$ cat config.mk
export PLATFORM = ihp-sg13g2
export DESIGN_NAME = uart_rx
export DESIGN_NICKNAME = d
export VERILOG_FILES = /design/src/rtl/uart_pkg.sv /design/src/rtl/uart_tick_gen.sv /design/src/rtl/uart_rx.sv
export SDC_FILE = /design/constraint.sdc
export NUM_CORES = 1
export LEC_CHECK = 0
export BUFFER_PORTS_ARGS = -buffer_cell sg13g2_buf_2
export CORE_MARGIN = 25
export CORE_UTILIZATION = 35
export DETAILED_ROUTE_END_ITERATION = 6
export GPL_TIMING_DRIVEN = 0
export SYNTH_ARGS = -nofsm -noshare
export SYNTH_HDL_FRONTEND = slang
export SYNTH_SLANG_ARGS = --single-unit
$ cat constraint.sdc
create_clock -name clk -period 1.1 [get_ports clk]
set_clock_uncertainty 0.2 [all_clocks]
set_input_delay 0.22 -clock clk [delete_from_list [all_inputs] [get_ports clk]]
set_output_delay 0.22 -clock clk [all_outputs]
set_load 0.1 [all_outputs]
$ cat src/rtl/uart_pkg.sv
// Shared UART front-end types: receiver FSM states, default frame constants, parity helper.
// The PARITY state exists only when UART_RX_PARITY_EN is defined.
package uart_pkg;

   localparam int UART_OVERSAMPLE = 16;
   localparam int UART_DATA_BITS  = 8;

   typedef enum logic [2:0] {
      ST_IDLE  = 3'd0,
      ST_START = 3'd1,
      ST_DATA  = 3'd2,
`ifdef UART_RX_PARITY_EN
      ST_PARITY = 3'd3,
`endif
      ST_STOP  = 3'd4
   } rx_state_e;

   // Callers zero-extend narrower words; XOR of the padding is 0.
   function automatic logic even_parity(input logic [31:0] d);
      return ^d;
   endfunction

endpackage

$ cat src/rtl/uart_tick_gen.sv
// Baud divider: pulses tick for one clock every BAUD_DIV enabled clocks; clr holds it at zero.
module uart_tick_gen #(
   parameter int BAUD_DIV = 4
) (
   input  logic clk,
   input  logic rst,
   input  logic en,
   input  logic clr,
   output logic tick
);

   localparam int CW = (BAUD_DIV > 1) ? $clog2(BAUD_DIV) : 1;

   logic [CW-1:0] cnt_q, cnt_d;

   always_comb begin
      tick  = en && (cnt_q == CW'(BAUD_DIV - 1));
      cnt_d = cnt_q;
      if (clr || tick)
         cnt_d = '0;
      else if (en)
         cnt_d = cnt_q + CW'(1);
   end

   always_ff @(posedge clk) begin
      if (!rst)
         cnt_q <= '0;
      else
         cnt_q <= cnt_d;
   end

endmodule

$ cat src/rtl/uart_rx.sv
// Oversampling UART receiver with valid/ready output and frame/overrun flags.
// Define UART_RX_PARITY_EN to add an even-parity bit and the parity_err port.
module uart_rx
   import uart_pkg::*;
#(
   parameter int BAUD_DIV   = 4,
   parameter int OVERSAMPLE = UART_OVERSAMPLE,
   parameter int DATA_BITS  = UART_DATA_BITS
) (
   input  logic                 clk,
   input  logic                 rst,
   input  logic                 rxd,
   input  logic                 ready,
   output logic [DATA_BITS-1:0] data_out,
   output logic                 valid,
   output logic                 frame_err,
   output logic                 overrun
`ifdef UART_RX_PARITY_EN
   ,
   output logic                 parity_err
`endif
);

   localparam int OW = $clog2(OVERSAMPLE);
   localparam int BW = (DATA_BITS > 1) ? $clog2(DATA_BITS) : 1;

   logic [1:0]           sync_q, sync_d;
   rx_state_e            state_q, state_d;
   logic [OW-1:0]        os_cnt_q, os_cnt_d;
   logic [BW-1:0]        bit_cnt_q, bit_cnt_d;
   logic [DATA_BITS-1:0] shift_q, shift_d;
   logic [DATA_BITS-1:0] data_q, data_d;
   logic                 valid_q, valid_d;
   logic                 ferr_q, ferr_d;
   logic                 ovr_q, ovr_d;
`ifdef UART_RX_PARITY_EN
   logic                 par_bit_q, par_bit_d;
   logic                 perr_q, perr_d;
`endif

   logic rxs, tick, half, full, done;

   assign rxs = sync_q[1];

   uart_tick_gen #(.BAUD_DIV(BAUD_DIV)) u_tick (
      .clk  (clk),
      .rst  (rst),
      .en   (state_q != ST_IDLE),
      .clr  (state_q == ST_IDLE),
      .tick (tick)
   );

   always_comb begin
      sync_d    = {sync_q[0], rxd};
      state_d   = state_q;
      bit_cnt_d = bit_cnt_q;
      shift_d   = shift_q;
      data_d    = data_q;
      valid_d   = valid_q;
      ferr_d    = ferr_q;
      ovr_d     = 1'b0;
`ifdef UART_RX_PARITY_EN
      par_bit_d = par_bit_q;
      perr_d    = perr_q;
`endif
      done = 1'b0;
      half = tick && (os_cnt_q == OW'(OVERSAMPLE/2 - 1));
      full = tick && (os_cnt_q == OW'(OVERSAMPLE - 1));

      case (state_q)
         ST_IDLE:  if (!rxs) state_d = ST_START;
         ST_START: if (half) begin
            state_d   = rxs ? ST_IDLE : ST_DATA;
            bit_cnt_d = '0;
         end
         ST_DATA:  if (full) begin
            shift_d   = {rxs, shift_q[DATA_BITS-1:1]};
            bit_cnt_d = bit_cnt_q + BW'(1);
            if (bit_cnt_q == BW'(DATA_BITS - 1))
`ifdef UART_RX_PARITY_EN
               state_d = ST_PARITY;
`else
               state_d = ST_STOP;
`endif
         end
`ifdef UART_RX_PARITY_EN
         ST_PARITY: if (full) begin
            par_bit_d = rxs;
            state_d   = ST_STOP;
         end
`endif
         ST_STOP:  if (full) begin
            state_d = ST_IDLE;
            done    = 1'b1;
         end
         default:  state_d = ST_IDLE;
      endcase

      // Counter restarts on every state change so each phase measures from its own entry.
      os_cnt_d = os_cnt_q;
      if (state_d != state_q || state_q == ST_IDLE)
         os_cnt_d = '0;
      else if (tick)
         os_cnt_d = full ? '0 : os_cnt_q + OW'(1);

      if (valid_q && ready)
         valid_d = 1'b0;
      if (done) begin
         if (!valid_q || ready) begin
            data_d  = shift_q;
            ferr_d  = ~rxs;
            valid_d = 1'b1;
`ifdef UART_RX_PARITY_EN
            perr_d  = even_parity(32'(shift_q)) ^ par_bit_q;
`endif
         end else begin
            ovr_d = 1'b1;
         end
      end
   end

   always_ff @(posedge clk) begin
      if (!rst) begin
         sync_q    <= 2'b11;
         state_q   <= ST_IDLE;
         os_cnt_q  <= '0;
         bit_cnt_q <= '0;
         shift_q   <= '0;
         data_q    <= '0;
         valid_q   <= 1'b0;
         ferr_q    <= 1'b0;
         ovr_q     <= 1'b0;
`ifdef UART_RX_PARITY_EN
         par_bit_q <= 1'b0;
         perr_q    <= 1'b0;
`endif
      end else begin
         sync_q    <= sync_d;
         state_q   <= state_d;
         os_cnt_q  <= os_cnt_d;
         bit_cnt_q <= bit_cnt_d;
         shift_q   <= shift_d;
         data_q    <= data_d;
         valid_q   <= valid_d;
         ferr_q    <= ferr_d;
         ovr_q     <= ovr_d;
`ifdef UART_RX_PARITY_EN
         par_bit_q <= par_bit_d;
         perr_q    <= perr_d;
`endif
      end
   end

   assign data_out  = data_q;
   assign valid     = valid_q;
   assign frame_err = ferr_q;
   assign overrun   = ovr_q;
`ifdef UART_RX_PARITY_EN
   assign parity_err = perr_q;
`endif

endmodule

---- Word level (Yosys, flattened, before mapping) ----
Index checks and enable logic that the tools add are counted.
cells by class
  add/subtract/negate cells ............... 3
  $mul .................................... 0
  divide/modulo/power cells ............... 0
  magnitude comparators ................... 0
  eq/ne operators ......................... 10
  shifts and indexed selects .............. 0
  muxes and demuxes ....................... 17
  bitwise gates (word level) .............. 2
  reduce and logical (&&, ||, !) cells .... 17
operator list
  cell                   number
  $mux W3                7
  $pmux W3 S4            1
  $eq A3 B3 Y1 const B   2
  $mux W1                6
  $pmux W3 S2            1
  $reduce_and A2 Y1      3
  $add A4 B1 Y4 const B  1
  $eq A4 B3 Y1 const B   1
  $eq A4 B4 Y1 const B   1
  $logic_and A1 B1 Y1    4
  $mux W4                1
  $ne A2 B2 Y1 const B   2
  $reduce_or A2 Y1       2
  $add A3 B1 Y3 const B  1
  $eq A3 B1 Y1 const B   1
  $eq A3 B2 Y1 const B   1
  $logic_not A3 Y1       1
  $logic_or A1 B1 Y1     3
  $ne A3 B3 Y1           1
  $reduce_and A3 Y1      1
  $reduce_bool A3 Y1     1
  $add A2 B1 Y2 const B  1
  $eq A2 B2 Y1 const B   1
  $mux W2                1
  other kinds (3)        4
storage, ports and cells
  register bits ........................... 33
  bits in latches ......................... 0
  memory bits (writable) .................. 0
  memory bits (read-only) ................. 0
  output and inout bits ................... 11
  logic and storage cells ................. 59
  memories kept ........................... 0

---- Depth between registers and ports, before layout ----
Gate-level depths: netlist of the first run.
  depth after elaboration ................. 8
  depth in mapped cells ................... 6

---- Cells and area by module ----
A second synthesis of the first run with hierarchy kept.
unflattened totals
  cells, all modules ...................... 175
  area total of the unflattened synthesis .. 3039.0 µm²
modules (own cells, without submodules)
  module         instances  cells an instance  area an instance (µm²)  seq. area each (µm²)
  uart_rx        1          165                2857.6                  1518.7
  uart_tick_gen  1          10                 181.4                   98.0

---- Worst setup path before layout of the first run ----
OpenSTA, ideal clock, no wires.
  kind .................................... register -> register
  start ................................... register valid_q, in the netlist valid
  end ..................................... register ferr_q, in the netlist frame_err
  arrival ................................. 0.990 ns
  setup slack ............................. -0.214 ns
  stages on the path, launching flop included .. 6
  buffers on the path ..................... 1
  clock period less this slack ............ 1.314 ns
  cells stage by stage .................... dfrbpq_1 nand2b_1 and4_1 buf_2 nand3b_1 a21oi_1
between the ends
  cells in the longest elaborated chain, start to end .. 3
ends and longest elaborated chain
  element                      RTL line        text
  from (decl)                  uart_rx.sv:33   logic valid_q, valid_d;
  from (signal assigned)       uart_rx.sv:144  valid_q <= valid_d;
  $logic_not A1 Y1             uart_rx.sv:109  if (!valid_q || ready) begin
  $logic_or A1 B1 Y1           uart_rx.sv:109
  $reduce_and A2 Y1 (no line)  n/a
  to (signal assigned)         uart_rx.sv:145  ferr_q <= ferr_d;
  to (decl)                    uart_rx.sv:34   logic ferr_q, ferr_d;
No other way between the ends.
A chain may end at the register's enable or synchronous reset.

---- Worst setup path after layout of the first run ----
  start ................................... register state_q[2]
  end ..................................... register os_cnt_q[2]
between the ends
  cells in the longest elaborated chain, start to end .. 8
ends and longest elaborated chain
  element                                 RTL line                                     text
  from (decl)                             uart_rx.sv:28                                rx_state_e state_q, state_d;
  from (signal assigned)                  uart_rx.sv:139                               state_q <= state_d;
  $reduce_bool A3 Y1                      uart_rx.sv:48                                .en (state_q != ST_IDLE),
  $logic_and A1 B1 Y1                     uart_tick_gen.sv:17                          tick = en && (cnt_q == CW'(BAUD_DIV - 1));
  $logic_and A1 B1 Y1 (on tied branches)  uart_rx.sv:68, uart_rx.sv:67
  $mux W3 (on tied branches)              uart_rx.sv:92, uart_rx.sv:72, uart_rx.sv:76
  $pmux W3 S4                             uart_rx.sv:70                                case (state_q)
  $ne A3 B3 Y1                            uart_rx.sv:101                               if (state_d != state_q || state_q == ST_IDLE)
  $logic_or A1 B1 Y1                      uart_rx.sv:101
  $reduce_or A2 Y1 (no line)              n/a
  to (signal assigned)                    uart_rx.sv:140                               os_cnt_q <= os_cnt_d;
  to (decl)                               uart_rx.sv:29                                logic [OW-1:0] os_cnt_q, os_cnt_d;
Several ways; a longest one is shown, not always the timed one.

==> results of run 1 <==
layer usage:
metal	global-route usage	part of all wire	vias up
Metal3	0.0637	0.44	27
Metal1	-	-	764
Metal2	0.101	0.54	575
Metal4	0	0.024	0
Metal5	0	0	-
through the flow:
| stage | cells | power (mW) |
|---|---|---|
| final | 262 | 2.32 |
| after global routing | 262 | 2.41 |
| after CTS | 257 | 2.34 |
| after detailed placement | 219 | 1.70 |
| after global placement | 210 | 1.69 |
| after floorplan | 196 | 1.68 |
kinds of logic after synthesis:
group                  after synthesis  synth area share
AO/OA/AOI/OAI                       30            0.0933
XOR/XNOR                             3            0.0144
multiplexers                         9            0.0542
AND/OR/NAND/NOR                     77             0.255
other                                1           0.00241
buffers and inverters               11            0.0440
flip-flops                          33             0.536
critical path: cells and delay by family (launching register included):
| family | cells | cell delay (ns) |
|---|---|---|
| compound gates | 1 | 0.06 |
| buf+inv | 3 | 0.27 |
| simple gates | 3 | 0.35 |
| flops | 1 | 0.20 |
worst max path at each step:
stage	startpoint	end	slack (ns)	cells past startpoint
floorplan	u_tick.cnt_q[1]	shift_q[1]	-0.03	5
detailed placement	state_q[2]	data_out[3]	-0.48	8
finish	state_q[2]	os_cnt_q[2]	-0.12	7
CTS	os_cnt_q[0]	overrun	-0.12	6
global placement	state_q[0]	data_out[3]	-0.18	5
global route	state_q[2]	overrun	-0.18	7
power by group:
group          internal, mW  switching, mW
logic                0.0246         0.0411
registers              1.62        0.00350
clock network         0.319          0.308
area by class of cell:
type,instances,area share
timing repair buffer,53,0.159
buffer,6,0.0183
clock buffer,9,0.0321
multi-input combinational,119,0.319
tie,33,0.0588
clock inverter,7,0.00935
sequential,33,0.401
inverter,2,0.00267
sequential cells by signal, indices dropped and copies added (netlist names):
signal / cells
overrun: 1
frame_err: 1
bit_cnt_q: 3
u_tick.cnt_q: 2
shift_q: 8
state_q: 3
sync_q: 2
valid: 1
os_cnt_q: 4
data_out: 8
what timing repair did:
action | in CTS | in global routing
hold endpoints to repair | 1 | 0
hold buffers | 1 | 0
setup endpoints to repair | 31 | 35
resized for setup | 39 | 14
setup buffers | 26 | 6
pin swaps | 36 | 9
cells in the mapped netlist, drive strengths merged, types with 2 or more instances:
library cell / count / share of area
a21oi: 12 / 0.036
a22oi: 2 / 0.0072
and2: 17 / 0.052
and3: 4 / 0.017
buf: 9 / 0.040
dfrbpq: 33 / 0.54
inv: 2 / 0.0036
mux2: 9 / 0.054
nand2: 8 / 0.020
nand2b: 5 / 0.017
nand3: 14 / 0.042
nand3b: 3 / 0.013
nand4: 4 / 0.014
nor2: 7 / 0.019
nor2b: 2 / 0.0060
nor3: 6 / 0.018
nor4: 3 / 0.018
o21ai: 15 / 0.045
or3: 2 / 0.0090
xnor2: 3 / 0.014
cells in the final DEF, fill, tap and decap left out, drive strengths merged, types with 2 or more instances in the layout:
cell type	netlist	final
a21oi	12	12
a22oi	2	2
and2	17	17
and3	4	4
buf	9	67
dfrbpq	33	33
inv	2	9
mux2	9	9
nand2	8	8
nand2b	5	5
nand3	14	14
nand3b	3	3
nand4	4	4
nor2	7	7
nor2b	2	2
nor3	6	6
nor4	3	3
o21ai	15	15
or3	2	2
tiehi	1	33
xnor2	3	3
==> metrics.txt, run 1 <==
Post-DP Area=3460 um2; final critical-path required period=1.22 ns; Worst Tran Pin Value=about 0.22 ns; # H-tree levels=3; largest net degree at the start of global routing=9; Slew Limit Headroom=0.914; crit share post-route=1.11; ys flop type=dfrbpq_1; GRT Residual Overflow=0; worst r2r path cells=7; hold_ws=0.0457 ns; PortBufs=14; DR vias=~1,400; num rows=24; Metal2 wire length=about 3 mm; number of antenna diodes=0; Min-Delay Path Class=in -> reg; power per cell area=~570 nW/um2; Total GRT Usage=0.0401; Die Footprint=between 20,000 and 25,000 um2; Die H=between 100 and 150 um; first-pass GRT wire length=8.90 mm; CTS buffer count=9; RD Place Congestion=approximately 0.5; R2R setup slack=-0.12 ns; CTS tree=built; Die Wd=~140 um; Metal3 WL post-DR=2.41 mm; Metal4 routed WL=around 140 um; leak pwr=about 290 nW; max cap viols=0; number of clock sinks=33; status=finished, violations left; Taps Inserted=0; Setup crit end kind=flip-flop; Mapped Avg Cell Area=~18 um2; FF+latch count, synth=33; Critical Path Max Stage Delay=~0.2 ns; Netlist cell types=34; Worst Hold Endpoint=overrun; worst r2r src=state_q[2]; pins over their fanout limit=0; Core Area=roughly 8400 um2; drt wl/cell=between 20 and 25 um; 1st-pass router iterations=4; fmax=between 800 and 900 MHz; Netlist Area Pre-Place=3010 um2; Max VDD drop=between 0.003 and 0.004 V; initial antenna violation count=0; # IOs=15; initial core utilization=0.360; final WL=5.51 mm; worst path cell trace=buf_8 > or3_2 > nand3_1 > buf_4 > buf_16 > o21ai_1 > nor4_2; Nets=between 200 and 300; Worst EP arrival=~1.1 ns; RSZ-0062 raised after global routing=yes; Fillers=approximately 510; Clock Path Buffers=2; vias in the first global route=about 1,400; Hold Path Depth=3; fin area=4080 um2; vias per cell=around 5.2; Slew Limit Fails=0; Worst R2R End=os_cnt_q[2]; pre-CTS WS=-0.479 ns; CP required=~0.99 ns; Worst-path clk slew=about 0.050 ns; CP Launch Type=flip-flop; area of the multi-input gates=around 1300 um2; area grow syn2layout=35.2%; Seq/Total Area, Yosys=0.536; dpl hpwl=about 3.7 mm; Core Util, Final=0.487; Slowest-stage cell, CP=dfrbpq_2; Synth Warn #=1; final hold violation count=0; register area=1630 um2; clock root buffer=buf_4; kind of critical path=reg -> reg; Syn Inst Count=about 160; initial DRC count=110; worst skew pair latency=between 0.2 and 0.25 ns; violated checks=setup timing; CP Max Fanout=8; setup violators final=28; drt drc=0; worst setup margin=-0.121 ns; remaining antenna violation count after routing=0; share of post-route cells with drive strength above 1=0.282; hold path start=ready; post-route setup TNS=-2.02 ns
(Power assumes the default switching activity.)
==> inputs of run 2 (changes only) <==
--- a/config.mk
+++ b/config.mk
@@ -10,6 +10,7 @@
 export CORE_UTILIZATION = 35
 export DETAILED_ROUTE_END_ITERATION = 6
 export GPL_TIMING_DRIVEN = 0
+export SETUP_SLACK_MARGIN = 0.5
 export SYNTH_ARGS = -nofsm -noshare
 export SYNTH_HDL_FRONTEND = slang
 export SYNTH_SLANG_ARGS = --single-unit
==> run 2 against run 1 <==
Effect of this change:
- the run ends with hold timing, setup timing unresolved
- cell area grew 20%
- die area is the same
- critical endpoint unchanged
- wire length grew 14%
- total power grew 1.7%
==> metrics.txt, run 2 (same netlist as run 1, synthesis figures left out) <==
worst setup margin=-0.205 ns (-0.0837 ns); Slew Limit Fails=0 (unchanged); final critical-path required period=1.30 ns (+0.0837 ns); leak pwr=271 nW (-5.4%); pins over their fanout limit=0 (unchanged); post-route setup TNS=-4.92 ns (-2.90 ns); PortBufs=14 (unchanged); Core Area=8360 um2 (unchanged); worst skew pair latency=0.22 ns (about the same); Die Footprint=20,400 um2 (unchanged); CTS buffer count=9 (unchanged); commonest cells after routing, fill and taps aside=tiehi, buf_1, buf_16; worst path cell trace=and3_1 > buf_8 > buf_16 > buf_1 > nand4_1 > a22oi_1 > buf_2 > nor4_2; fmax=767 MHz (-6.4%); Min-Delay Path Class=in -> reg; share of post-route cells with drive strength above 1=0.322 (+0.0400); CP Launch Type=flip-flop; Worst Tran Pin Value=0.224 ns (+0.00729 ns); DR vias=1,520 (+11%); RSZ-0062 raised after global routing=yes; WP buf/inv=4 (+1); drt wl/cell=22.8 um (+8.2%); dpl hpwl=3.79 mm (+2.5%); Core Util, Final=0.586 (+0.0983); Worst-path clk slew=0.04 ns (about the same); power per cell area=482 nW/um2 (-15%); Total GRT Usage=0.0443 (+0.00419); number of clock sinks=33 (unchanged); CTS tree=built; final hold violation count=1 (+1); clock root buffer=buf_4; vias per cell=5.51 (+5.6%); area grow syn2layout=62.5%; Nets=275 (+5.4%); number of antenna diodes=0 (unchanged); # IOs=15 (unchanged); crit share post-route=1.19 (+0.0761); most common cell after layout, fill and taps aside=tiehi; first-pass GRT wire length=9.73 mm (+9.4%); CP required=1.00 ns (about the same); status=finished, violations left; CP Max Fanout=5 (-3); Final Total Pwr=2.36 mW (+1.7%); vias in the first global route=1,518 (+5.2%); Max VDD drop=0.00532 V (+61%); Critical Path Max Stage Delay=0.19 ns (about the same); final WL=6.29 mm (+14%); largest net degree at the start of global routing=9 (unchanged); initial antenna violation count=0 (unchanged); Die Wd=143 um (unchanged); Die H=143 um (unchanged); 1st-pass router iterations=4 (unchanged); kind of critical path=reg -> reg; Slew Limit Headroom=0.911 (-0.00291); Setup crit end kind=flip-flop; remaining antenna violation count after routing=0 (unchanged); violated checks=hold timing, setup timing; Taps Inserted=0 (unchanged); RD Place Congestion=0.500 (-0.99%); max cap viols=0 (unchanged); setup violators final=29 (+3.6%); hold_ws=-0.0503 ns (-0.0960 ns); Clock Path Buffers=2 (unchanged); initial DRC count=92 (-16%); drt drc=0 (unchanged); Slowest-stage cell, CP=dfrbpq_2; Worst EP arrival=1.21 ns (+0.10 ns); # H-tree levels=3 (unchanged); Worst path top cell family by delay=buffers and inverters; GRT Residual Overflow=0 (unchanged); num rows=24 (unchanged); initial core utilization=0.360 (unchanged)
## run 2: worst paths after layout
kind	cells past startpoint	slack, ns	from	to
max reg2reg	8	-0.20	u_tick.cnt_q[0]	os_cnt_q[2]
max	8	-0.20	u_tick.cnt_q[0]	os_cnt_q[2]
min	2	-0.05	rxd	sync_q[0]
min reg2reg	1	0.07	sync_q[0]	sync_q[1]
## run 2: cell type report
| cell class | instances | area (um2) |
|---|---|---|
| Inverter | 2 | 10.9 |
| Multi-Input combinational cell | 119 | 1310 |
| Clock inverter | 7 | 38.1 |
| Timing Repair Buffer | 64 | 1300 |
| Sequential cell | 33 | 1650 |
| Tie cell | 33 | 240 |
| Buffer | 9 | 221 |
| Fill cell | 409 | 3460 |
| Clock buffer | 9 | 131 |
## run 2: power by group
part | internal, mW | switching (mW)
clock network | 0.319 | 0.307
logic | 0.0575 | 0.0492
registers | 1.62 | 0.00369
total | 2.00 | 0.359
## run 2: stage by stage
step                      instance area (um2)  instances  hold WS [ns]  setup WS (ns)
after floorplan                          3380        196        0.0496        -0.0289
after global placement                   3510        210        0.0540         -0.195
after detailed placement                 3580        219        0.0636         -0.504
after CTS                                4730        265       -0.0611         -0.179
after global routing                     4900        276       -0.0738         -0.294
final                                    4900        276       -0.0503         -0.205
## run 2: metal layers
| layer | GRT usage | vias to the layer above | wire length [um] |
|---|---|---|---|
| Metal5 | 0 | - | 52 |
| Metal4 | 0.000929 | 4 | 258 |
| Metal3 | 0.0663 | 48 | 2540 |
| Metal2 | 0.116 | 673 | 3440 |
| Metal1 | - | 795 | - |
## run 2: what timing repair did
action                     in CTS  in global routing
setup endpoints to repair      44                 44
hold endpoints to repair        1                  1
pin swaps                      26                 24
setup buffers                  30                 11
gates resized for setup        77                 11
